### config.mk
export PLATFORM = asap7
export DESIGN_NAME = lut_sub_i8_i8_i8
export DESIGN_NICKNAME = d
export VERILOG_FILES = /design/src/rtl/lut_sub_i8_i8_i8.sv
export SDC_FILE = /design/constraint.sdc
export NUM_CORES = 1
export LEC_CHECK = 0
export ABC_CLOCK_PERIOD_IN_PS = 390
export BUFFER_PORTS_ARGS = -buffer_cell BUFx3_ASAP7_75t_R
export CAP_MARGIN = 10
export CORE_AREA = 1 1 5.1 5.3
export CORNER = WC
export DETAILED_ROUTE_END_ITERATION = 8
export DIE_AREA = 0 0 6.1 6.3
export GPL_TIMING_DRIVEN = 0
export PLACE_DENSITY = 0.78
export SYNTH_ARGS = -nofsm -noshare
export SYNTH_HDL_FRONTEND = slang
export SYNTH_SLANG_ARGS = --single-unit
### constraint.sdc
# times in ps, capacitances in fF
create_clock -name vclk -period 390
set_clock_uncertainty 20 [all_clocks]
set_input_delay 39 -clock vclk [all_inputs]
set_output_delay 39 -clock vclk [all_outputs]
set_load 2 [all_outputs]
### src/rtl/lut_sub_i8_i8_i8.sv
// 8-bit two's-complement subtractor y = a - b built from chained per-bit LUT cells.
// Optional output register enabled by defining LUT_SUB_REG_OUT_EN.

module lut_sub_i8_i8_i8_cell (
   input  logic i_a,
   input  logic i_b,
   input  logic i_c,
   output logic o_s,
   output logic o_c
);
   // Truth tables indexed by {a, b, c}.
   // The inversion of b is folded into the tables:
   //   sum   = a ^ ~b ^ c
   //   carry = maj(a, ~b, c)
   localparam logic [7:0] LUT_SUM   = 8'h69;
   localparam logic [7:0] LUT_CARRY = 8'hB2;

   logic [2:0] w_idx;

   assign w_idx = {i_a, i_b, i_c};
   assign o_s   = LUT_SUM[w_idx];
   assign o_c   = LUT_CARRY[w_idx];
endmodule

module lut_sub_i8_i8_i8 #(
   parameter int WIDTH = 8
) (
   input  logic             clock,
   input  logic             reset,
   input  logic [WIDTH-1:0] a,
   input  logic [WIDTH-1:0] b,
   output logic [WIDTH-1:0] y
);
   if (WIDTH != 8) begin : g_width_check
      $error("lut_sub_i8_i8_i8 supports only WIDTH == 8");
   end

   logic [WIDTH:0]   w_carry;
   logic [WIDTH-1:0] w_diff;
   logic             w_unused;

   // A carry-in of 1 completes the two's-complement negation of b.
   assign w_carry[0] = 1'b1;

   for (genvar gi = 0; gi < WIDTH; gi++) begin : g_cell
      lut_sub_i8_i8_i8_cell u_cell (
         .i_a (a[gi]),
         .i_b (b[gi]),
         .i_c (w_carry[gi]),
         .o_s (w_diff[gi]),
         .o_c (w_carry[gi+1])
      );
   end

`ifdef LUT_SUB_REG_OUT_EN
   logic [WIDTH-1:0] r_y;

   // NOTE: sequential state uses non-blocking assignments so every flop samples pre-edge values.
   always_ff @(posedge clock or negedge reset) begin
      if (!reset) begin
         r_y <= '0;
      end else begin
         r_y <= w_diff;
      end
   end

   assign y = r_y;
`else
   assign y = w_diff;
`endif

   // The final carry-out is deliberately not exported.
   // clock and reset are idle in the combinational build.
   assign w_unused = ^{clock, reset, w_carry[WIDTH]};
endmodule

### asap7_excerpts/config.mk
# Some lines of asap7/config.mk
# A value set with ?= is a default, which the design's own settings replace.
export DONT_USE_CELLS          = *x1p*_ASAP7* *xp*_ASAP7*
export DONT_USE_CELLS          += SDF* ICG*
export IO_PLACER_H             ?= M4
export IO_PLACER_V             ?= M5
export MIN_ROUTING_LAYER       ?= M2
export MIN_CLK_ROUTING_LAYER   ?= M4
export MAX_ROUTING_LAYER       ?= M7
### asap7_excerpts/tech.lef
# Some lines of asap7/lef/asap7_tech_1x_201209.lef
LAYER M2
  TYPE ROUTING ;
  DIRECTION HORIZONTAL ;
  WIDTH 0.018 ;
  PITCH 0.045 0.036 ;
END M2
LAYER M3
  TYPE ROUTING ;
  DIRECTION VERTICAL ;
  PITCH 0.036 ;
  WIDTH 0.018 ;
END M3
LAYER M4
  TYPE ROUTING ;
  DIRECTION HORIZONTAL ;
  PITCH 0.048 ;
  WIDTH 0.024 ;
END M4
LAYER M5
  TYPE ROUTING ;
  DIRECTION VERTICAL ;
  PITCH 0.048 ;
  WIDTH 0.024 ;
END M5
LAYER M6
  TYPE ROUTING ;
  DIRECTION HORIZONTAL ;
  PITCH 0.064 ;
  WIDTH 0.032 ;
END M6
LAYER M7
  TYPE ROUTING ;
  DIRECTION VERTICAL ;
  PITCH 0.064 ;
  WIDTH 0.032 ;
  TYPE ROUTING ;
  DIRECTION VERTICAL ;
END M7
# Some lines of asap7/lef/asap7sc7p5t_28_R_1x_220121a.lef
SITE asap7sc7p5t
  CLASS CORE ;
  SIZE 0.054 BY 0.270 ;
END asap7sc7p5t
### asap7_excerpts/setRC.tcl
# Some lines of asap7/setRC.tcl
# kohm/um and fF/um, for estimates until the routed wires are extracted.
set_layer_rc -layer M2 -resistance 4.62311E-02 -capacitance 1.84542E-01
set_layer_rc -layer M3 -resistance 3.63251E-02 -capacitance 1.53955E-01
set_layer_rc -layer M4 -resistance 2.03083E-02 -capacitance 1.89434E-01
set_layer_rc -layer M5 -resistance 1.93005E-02 -capacitance 1.71593E-01
set_layer_rc -layer M6 -resistance 1.18619E-02 -capacitance 1.76146E-01
set_layer_rc -layer M7 -resistance 1.25311E-02 -capacitance 1.47030E-01
set_wire_rc -signal -resistance 3.23151E-02 -capacitance 1.73323E-01
set_wire_rc -clock -resistance 5.13971E-02 -capacitance 1.44549E-01
### asap7_excerpts/cells.lib
/* An excerpt, not the whole library; the values are those that the flow read. Cells: for some kinds
   of gate, the type with the most total area after synthesis of the first run. It also covers part
   of the worst setup path after layout of the first run. Some of that path's arcs have their delay
   table, with only the index points near the path's slews and loads. Where several tables fit an
   arc's edges, the slowest sets its delay; tables that set no delay on this path are left out.
   Units and nominal conditions, the same in each file, are given once. Everything else is left out.
   */
/* asap7/lib/NLDM/asap7sc7p5t_AO_RVT_SS_nldm_211120.lib.gz */
library (asap7sc7p5t_AO_RVT_SS_nldm_211120) {
  delay_model : table_lookup;
  capacitive_load_unit (1,ff);
  leakage_power_unit : "1pW";
  time_unit : "1ps";
  voltage_unit : "1V";
  input_threshold_pct_fall : 50;
  input_threshold_pct_rise : 50;
  nom_temperature : 100;
  nom_voltage : 0.63;
  output_threshold_pct_fall : 50;
  output_threshold_pct_rise : 50;
  slew_lower_threshold_pct_fall : 10;
  slew_lower_threshold_pct_rise : 10;
  slew_upper_threshold_pct_fall : 90;
  slew_upper_threshold_pct_rise : 90;
  operating_conditions (PVT_0P63V_100C) {
    process : 1;
    temperature : 100;
    voltage : 0.63;
  }
  lu_table_template (delay_template_7x7_x1) {
    variable_1 : input_net_transition;
    variable_2 : total_output_net_capacitance;
  }
  cell (AO221x1_ASAP7_75t_R) {
    area : 0.1458;
    leakage_power () {
      value : 1552.65;
    }
    pin (Y) {
      direction : output;
      function : "(A1 * A2) + (B1 * B2) + (C)";
      max_capacitance : 46.08;
      timing () {
        related_pin : "A2";
        timing_sense : positive_unate;
        timing_type : combinational;
        when : "(A1 * !B1 * !B2 * !C)";
        cell_rise (delay_template_7x7_x1) {
          index_1 ("5, 10, 20");
          index_2 ("1.44, 2.88");
          values ( \
            "43.3024, 53.5598", \
            "44.6127, 54.8704", \
            "47.2351, 57.4805" \
          );
        }
      }
    }
    pin (A1) {
      direction : input;
      capacitance : 0.437155;
    }
    pin (A2) {
      direction : input;
      capacitance : 0.404668;
    }
    pin (B1) {
      direction : input;
      capacitance : 0.483656;
    }
    pin (B2) {
      direction : input;
      capacitance : 0.451061;
    }
    pin (C) {
      direction : input;
      capacitance : 0.447895;
    }
  }
  cell (AOI221x1_ASAP7_75t_R) {
    area : 0.20412;
    pin (Y) {
      direction : output;
      function : "(!A1 * !B1 * !C) + (!A1 * !B2 * !C) + (!A2 * !B1 * !C) + (!A2 * !B2 * !C)";
      max_capacitance : 46.08;
      timing () {
        related_pin : "B1";
        timing_sense : negative_unate;
        timing_type : combinational;
        when : "(A1 * !A2 * B2 * !C)";
        cell_fall (delay_template_7x7_x1) {
          index_1 ("20, 40, 80");
          index_2 ("1.44, 2.88");
          values ( \
            "29.6752, 42.5772", \
            "36.5527, 49.2648", \
            "48.8178, 63.5564" \
          );
        }
      }
    }
    pin (A1) {
      direction : input;
      capacitance : 0.820883;
    }
    pin (A2) {
      direction : input;
      capacitance : 0.775728;
    }
    pin (B1) {
      direction : input;
      capacitance : 0.822134;
    }
    pin (B2) {
      direction : input;
      capacitance : 0.782233;
    }
    pin (C) {
      direction : input;
      capacitance : 0.816621;
    }
  }
}
/* asap7/lib/NLDM/asap7sc7p5t_INVBUF_RVT_SS_nldm_220122.lib.gz */
library (asap7sc7p5t_INVBUF_RVT_SS_nldm_211120) {
  lu_table_template (delay_template_7x7_x1) {
    variable_1 : input_net_transition;
    variable_2 : total_output_net_capacitance;
  }
  cell (BUFx2_ASAP7_75t_R) {
    area : 0.0729;
    leakage_power () {
      value : 1885.9;
    }
    pin (Y) {
      direction : output;
      function : "A";
      max_capacitance : 92.16;
    }
    pin (A) {
      direction : input;
      capacitance : 0.5065;
    }
  }
  cell (BUFx6f_ASAP7_75t_R) {
    area : 0.1458;
    pin (Y) {
      direction : output;
      function : "A";
      max_capacitance : 184.32;
      timing () {
        related_pin : "A";
        timing_sense : positive_unate;
        timing_type : combinational;
        cell_fall (delay_template_7x7_x1) {
          index_1 ("5, 10, 20");
          index_2 ("2.88, 5.76");
          values ( \
            "23.4347, 26.8166", \
            "25.3251, 28.6431", \
            "28.8082, 32.1925" \
          );
        }
      }
    }
    pin (A) {
      direction : input;
      capacitance : 1.11924;
    }
  }
  cell (INVx3_ASAP7_75t_R) {
    area : 0.0729;
    pin (Y) {
      direction : output;
      function : "!A";
      max_capacitance : 92.16;
      timing () {
        related_pin : "A";
        timing_sense : negative_unate;
        timing_type : combinational;
        cell_rise (delay_template_7x7_x1) {
          index_1 ("5, 10, 20");
          index_2 ("1.44, 2.88");
          values ( \
            "7.89883, 11.0951", \
            "9.6285, 12.7958", \
            "12.6526, 16.4988" \
          );
        }
      }
    }
    pin (A) {
      direction : input;
      capacitance : 1.64217;
    }
  }
}
/* asap7/lib/NLDM/asap7sc7p5t_SIMPLE_RVT_SS_nldm_211120.lib.gz */
library (asap7sc7p5t_SIMPLE_RVT_SS_nldm_211120) {
  lu_table_template (delay_template_7x7_x1) {
    variable_1 : input_net_transition;
    variable_2 : total_output_net_capacitance;
  }
  cell (AND5x2_ASAP7_75t_R) {
    area : 0.2916;
    pin (Y) {
      direction : output;
      function : "(A * B * C * D * E)";
      max_capacitance : 368.64;
      timing () {
        related_pin : "B";
        timing_sense : positive_unate;
        timing_type : combinational;
        cell_fall (delay_template_7x7_x1) {
          index_1 ("20, 40");
          index_2 ("5.76, 11.52, 23.04");
          values ( \
            "51.286, 65.9298, 94.1768", \
            "58.6441, 73.3237, 101.568" \
          );
        }
      }
    }
    pin (A) {
      direction : input;
      capacitance : 0.930814;
    }
    pin (B) {
      direction : input;
      capacitance : 0.885103;
    }
    pin (C) {
      direction : input;
      capacitance : 0.912315;
    }
    pin (D) {
      direction : input;
      capacitance : 0.881985;
    }
    pin (E) {
      direction : input;
      capacitance : 0.86807;
    }
  }
  cell (OR4x1_ASAP7_75t_R) {
    area : 0.10206;
    pin (Y) {
      direction : output;
      function : "(A) + (B) + (C) + (D)";
      max_capacitance : 46.08;
      timing () {
        related_pin : "D";
        timing_sense : positive_unate;
        timing_type : combinational;
        cell_fall (delay_template_7x7_x1) {
          index_1 ("10, 20");
          index_2 ("0.72, 1.44");
          values ( \
            "57.9101, 64.2198", \
            "59.705, 66.0229" \
          );
        }
      }
    }
    pin (A) {
      direction : input;
      capacitance : 0.553988;
    }
    pin (B) {
      direction : input;
      capacitance : 0.50988;
    }
    pin (C) {
      direction : input;
      capacitance : 0.505853;
    }
    pin (D) {
      direction : input;
      capacitance : 0.524946;
    }
  }
  cell (XNOR2x2_ASAP7_75t_R) {
    area : 0.16038;
    leakage_power () {
      value : 3279.96;
    }
    pin (Y) {
      direction : output;
      function : "(A * B) + (!A * !B)";
      max_capacitance : 92.16;
    }
    pin (A) {
      direction : input;
      capacitance : 0.902191;
    }
    pin (B) {
      direction : input;
      capacitance : 0.858791;
    }
  }
}
Use of the excerpt's cells after synthesis of the first run:

Instances and area
* XNOR2x2: number 11, area 1.764 um2
* AO221x1: number 4, area 0.583 um2
* BUFx2: number 8, area 0.583 um2
* AOI221x1: number 2, area 0.408 um2
* OR4x1: number 3, area 0.306 um2
* AND5x2: number 1, area 0.292 um2
* types not in the excerpt (18): number 39, area 3.660 um2
* total: number 68, area 7.596 um2

Cell delays on the worst setup path of the routed design of the first run:

With extracted wires. A load is pins plus wire; the timer also models wire resistance, so a delay can differ from the table's value at that load.

* path kind: input -> output
* arrival at the input port: 39.0 ps

Arc by arc
* BUFx12f: timing arc A -> Y, edge in and out fall -> fall, wire delay to the input 0.2 ps, slew at the input 0.5 ps, fanout 5, output load 4.90 fF, cell delay 21.4 ps
* INVx3: timing arc A -> Y, edge in and out fall -> rise, wire delay to the input 0.5 ps, slew at the input 12.0 ps, fanout 2, output load 1.08 fF, cell delay 9.4 ps
* AO221x1: timing arc A2 -> Y, edge in and out rise -> rise, wire delay to the input 0.1 ps, slew at the input 9.4 ps, fanout 2, output load 1.55 fF, cell delay 45.2 ps
* AOI221x1: timing arc B1 -> Y, edge in and out rise -> fall, wire delay to the input 0.1 ps, slew at the input 32.6 ps, fanout 3, output load 1.80 fF, cell delay 37.1 ps
* BUFx3: timing arc A -> Y, edge in and out fall -> fall, wire delay to the input 0.2 ps, slew at the input 54.6 ps, fanout 2, output load 1.27 fF, cell delay 40.5 ps
* OR4x1: timing arc D -> Y, edge in and out fall -> fall, wire delay to the input 0.2 ps, slew at the input 13.4 ps, fanout 1, output load 0.95 fF, cell delay 60.5 ps
* AND5x2: timing arc B -> Y, edge in and out fall -> fall, wire delay to the input 0.1 ps, slew at the input 24.5 ps, fanout 1, output load 1.18 fF, cell delay 41.3 ps
* BUFx6f: timing arc A -> Y, edge in and out fall -> fall, wire delay to the input 0.1 ps, slew at the input 15.6 ps, fanout 1, output load 2.10 fF, cell delay 26.3 ps

* arrival: 322.3 ps
* required time: 331.0 ps
* slack: 8.7 ps

==> results.cfg, run 1 <==
[outcome]
status = completed

[worst_setup_path]
crit_chain = BUFx12f -> INVx3 -> AO221x1 -> AOI221x1 -> BUFx3 -> OR4x1 -> AND5x2 -> BUFx6f
worstSetupPathType = primary input to primary output
cp_max_fo = 5
slowest_stage = OR4x1
start_kind = primary input
cp.required_ps = 331
end_kind = primary output
max_stage_delay_ps = 61
critPathArrivalTime_ps = 322

[synthesis]
netlist_instances = 68
syn_nets = 86
synth_comb_area_leader = XOR/XNOR gates
synth_simple_gate_area_share_pct = 21.7
yosysWarnings = 1
syn_area_um2 = 7.60
synth_compound_area_share_pct = 29.2
synth_fa_ha_area_share_pct = 3.45
synth_xor_xnor_area_share_pct = 29.6
ys_seq_area_share_pct = 0
avgSynthCellArea_um2 = 0.112
synth_cell_types = 24

[die]
die-area_um2 = 38.4
die_h_um = 6.30
start_util_pct = 46.3
die_x_um = 6.10
rows = 15
pin_count = 26
core_um2 = 16.4

[cells_and_area]
register_area_um2 = 0
post-route-util_pct = 69.3
seq_cells = 0
drive_gt1_share_pct = 67.7
final_cells = 123
fin_nets = 113
num_antenna_cells = 0
mostFrequentLayoutCells = 18 x BUFx3, 11 x XNOR2x2, 8 x BUFx2
syn_to_final_growth_pct = 49.7
num-clock-buffers = 0
final_common_cell = BUFx3

[worst_hold_path]
worstHoldStart = b[0]
min_path_type = primary input to primary output
holdPathStages = 4
hold_end = y[0]

[place]
port_buffers = 24
routabilityCongestion = 0.474
dp_hpwl_um = 119
dpl.cell_count = 122

[detailed_routing]
drt_iter0_drc = 0
viasPerCell = 5.76
ant_nets = 0
drt_pass1_iterations = 1
routed_wl_um = 140
num_vias = 708
drc = 0
m2_length_um = 42
wl_m3_um = 70
drt-wirelength-per-cell_um = 1.14
dr_wl_m4_um = 12

[power_and_ir_drop]
irDropWorstVdd_mv = 0.688
p_leak_nw = 127
power_density_mw_per_mm2 = 3060

[job]
maxCapViolCount = 0

[grt]
grt_pass1_wl_um = 235
grt_max_degree = 8
grt-ovfl-total = 0
m3_usage_pct = 8.46
grt_pass1_vias = 653
top_usage_layer = M3
track_usage_pct = 4.25
grt.m2_usage_pct = 8.14
gr-usage-m4_pct = 1.83

[sta]
worst_slew_pin_slew_ps = 57.6
hold_violations = 0
maxSlewHeadroom_pct = 82.0
fin_crit_sh_pct = 97.8
fmax_mhz = 2620
slew_viol_final = 0
min_period_ps = 381
setup_violations = 0
fin_setup_tns_ps = 0

[clock_tree]
cts_hold_buf = 0
power by group:
part,leakage [nW],internal [mW],switching [mW],total (mW)
registers,0,0,0,0
logic,127,0.0217,0.0129,0.0348
clock network,0,0,0,0
total,127,0.0217,0.0129,0.0348
area by class of cell:
type	count	area [um2]
multi-input cells	47	6.37
repair buffers	28	3.02
inverters	13	0.744
plain buffers	5	0.365
fillers	88	5.03
well taps	30	0.875
worst max-delay path by stage:
stage,slack (ps),to,depth (start not counted),start
after floorplan,50,y[6],6,b[0]
after CTS,0.5,y[5],8,b[0]
after global routing,-0.6,y[6],8,b[4]
final,9,y[6],8,b[4]
after detailed placement,-12,y[6],8,b[4]
after global placement,-10,y[6],8,b[4]
worst max-delay path: cells and delay by family:
kind | cells | cell delay, ps
AOI/OAI and AO/OA | 2 | 82
buffers and inverters | 4 | 98
and+or+nand+nor | 2 | 102
layer usage:
metal	up-vias	share of wire (%)
M7	-	0
M6	0	0
M5	0	10
M4	17	8.6
M3	35	50
M2	365	30
M1	291	-
cells by family (layout without fill, tap and decap cells):
family | count (synthesis) | count (layout)
buffers and inverters | 21 | 46
AND/OR/NAND/NOR | 15 | 15
adder cells (fa/ha/maj) | 2 | 2
XOR/XNOR | 14 | 14
AO/OA/AOI/OAI | 16 | 16
cell usage after synthesis, types with 2 or more instances:
cell	number	area (um2)
MAJx2	2	0.262
AO221x1	4	0.583
AOI221x1	2	0.408
OR4x1	3	0.306
XNOR2x2	11	1.76
BUFx2	8	0.583
INVx2	5	0.292
INVx1	8	0.350
OR3x1	4	0.350
XOR2x2	3	0.481
OA211x2	2	0.233
AO21x1	3	0.262
OR5x1	2	0.233
what timing repair did:
action                                  in CTS  in global routing
setup buffers                                3                  1
gates resized for setup                      4                 15
pin swaps                                   10                 11
endpoints found under the setup margin       3                  4
metrics by stage:
stage | power, mW | setup WS (ps) | hold slack (ps) | instance area [um2]
after floorplan | 0.0218 | 50.1 | 114 | 7.60
after global placement | 0.0325 | -9.91 | 158 | 10.6
after detailed placement | 0.0327 | -11.8 | 158 | 10.6
after CTS | 0.0340 | 0.533 | 161 | 10.9
after global routing | 0.0362 | -0.571 | 157 | 11.4
final | 0.0348 | 8.73 | 155 | 11.4
(Power assumes the default switching activity.)
==> run 2, diff against run 1 <==
--- a/constraint.sdc
+++ b/constraint.sdc
@@ -4,3 +4,3 @@
 set_input_delay 39 -clock vclk [all_inputs]
 set_output_delay 39 -clock vclk [all_outputs]
-set_load 2 [all_outputs]
+set_load 5 [all_outputs]
==> results.cfg, run 2 (synthesis gave the netlist of run 1 again) <==
[outcome]
status = completed

[worst_setup_path]
crit_top_cell = BUFx3
max_stage_delay_ps = 52
critPathCapture = y[4]
setup.worst_path.start = b[1]
crit_chain = BUFx3 -> INVx2 -> OR3x1 -> AOI221x1 -> MAJx2 -> XNOR2x2 -> BUFx2 -> BUFx3
start_kind = primary input
slowest_stage = OR3x1
cp.required_ps = 331
cp_max_fo = 3
worstSetupPathType = primary input to primary output
critPathArrivalTime_ps = 323
end_kind = primary output

[sta]
rsz0062_at_grt = true
worst_slew_pin_slew_ps = 68.1
maxSlewHeadroom_pct = 78.7
min_period_ps = 382
fin_crit_sh_pct = 97.8
fin_setup_tns_ps = 0
setup_violations = 0
slew_viol_final = 0
setup_slack_ps = 8.48
hold_violations = 0
fmax_mhz = 2620

[cells_and_area]
num-clock-buffers = 0
final_common_cell = BUFx3
num_antenna_cells = 0
fin_nets = 115
seq_cells = 0
fillers = 91
syn_to_final_growth_pct = 50.9
drive_gt1_share_pct = 68.4
final_cells = 125
multi_input_area_um2 = 6.37
final_cell_area_um2 = 11.5
mostFrequentLayoutCells = 16 x BUFx3, 11 x XNOR2x2, 10 x BUFx2
register_area_um2 = 0

[power_and_ir_drop]
combPwrFrac_pct = 100.0
irDropWorstVdd_mv = 0.756
p_sw_mw = 0.0172
clkPwrFrac_pct = 0
pwr-share-seq_pct = 0
p_int_mw = 0.0219
switching_share_pct = 43.8
p_leak_nw = 127
power_density_mw_per_mm2 = 3430
power.total_mw = 0.0393

[detailed_routing]
viasPerCell = 5.58
routed_wl_um = 134
num_vias = 698
drc = 0
drt_iter0_drc = 14
drt_pass1_iterations = 2
drt-wirelength-per-cell_um = 1.07
ant_nets = 0

[grt]
top_usage_layer = M3
gr-usage-m4_pct = 1.61
grt_pass1_wl_um = 239
grt-ovfl-total = 0
grt.m2_usage_pct = 8.55
track_usage_pct = 4.34
grt_pass1_vias = 658
grt_max_degree = 8
m3_usage_pct = 8.71

[place]
routabilityCongestion = 0.474
dpl_worst_slack_ps = -18.0
port_buffers = 24
dpl.cell_count = 122
dp_hpwl_um = 119
placed_area_um2 = 10.6

[die]
core_um2 = 16.4
pin_count = 26
die_h_um = 6.30
die-area_um2 = 38.4
rows = 15
start_util_pct = 46.3
die_x_um = 6.10

[job]
maxCapViolCount = 0

[worst_hold_path]
min_path_type = primary input to primary output
worstHoldStart = a[0]

[clock_tree]
cts_hold_buf = 0
==> run 2: layer usage <==
metal	routed length, um	vias to the layer above
M7	0	-
M6	0	0
M5	14	0
M4	11	15
M3	66	30
M2	42	358
M1	-	295
==> run 2: layout make-up <==
cell class	instances	area share, %
plain buffers	5	3.18
multi-input cells	47	55.6
well taps	30	7.63
inverters	13	6.49
repair buffers	30	27.1
==> run 2: worst max-delay path, delay by kind of cell <==
kind | cells | cell delay (ps)
XOR/XNOR | 1 | 51
buffers and inverters | 4 | 101
adder cells (fa/ha/maj) | 1 | 43
AND/OR/NAND/NOR | 1 | 52
AO/OA/AOI/OAI | 1 | 36
==> run 2: repair_timing <==
| item | 4_1_cts | 5_1_grt |
|---|---|---|
| setup buffers | 5 | 1 |
| setup endpoints to repair | 4 | 4 |
| pin swaps | 12 | 11 |
| gates resized for setup | 11 | 12 |
==> run 2: how the worst min path moves through the flow <==
stage | end | cells past startpoint | slack, ps
finish | y[0] | 4 | 165
floorplan | y[0] | 2 | 124
detailed placement | y[0] | 4 | 166
global route | y[0] | 4 | 167
global placement | y[0] | 4 | 165
CTS | y[0] | 4 | 168
==> run 2: power groups by stage <==
| stage | combinational [mW] | clock, mW | sequential, mW |
|---|---|---|---|
| 6_report | 0.0393 | 0 | 0 |
| 5_1_grt | 0.0407 | 0 | 0 |
| 4_1_cts | 0.0390 | 0 | 0 |
| 3_5_place_dp | 0.0371 | 0 | 0 |
| 3_3_place_gp | 0.0369 | 0 | 0 |
| 2_1_floorplan | 0.0261 | 0 | 0 |
==> run 2: per-stage QoR <==
step	hold WS (ps)	util, %
CTS	168	67.6
global route	167	69.9
finish	165	69.9
global placement	165	64.4
detailed placement	166	64.4
floorplan	124	-
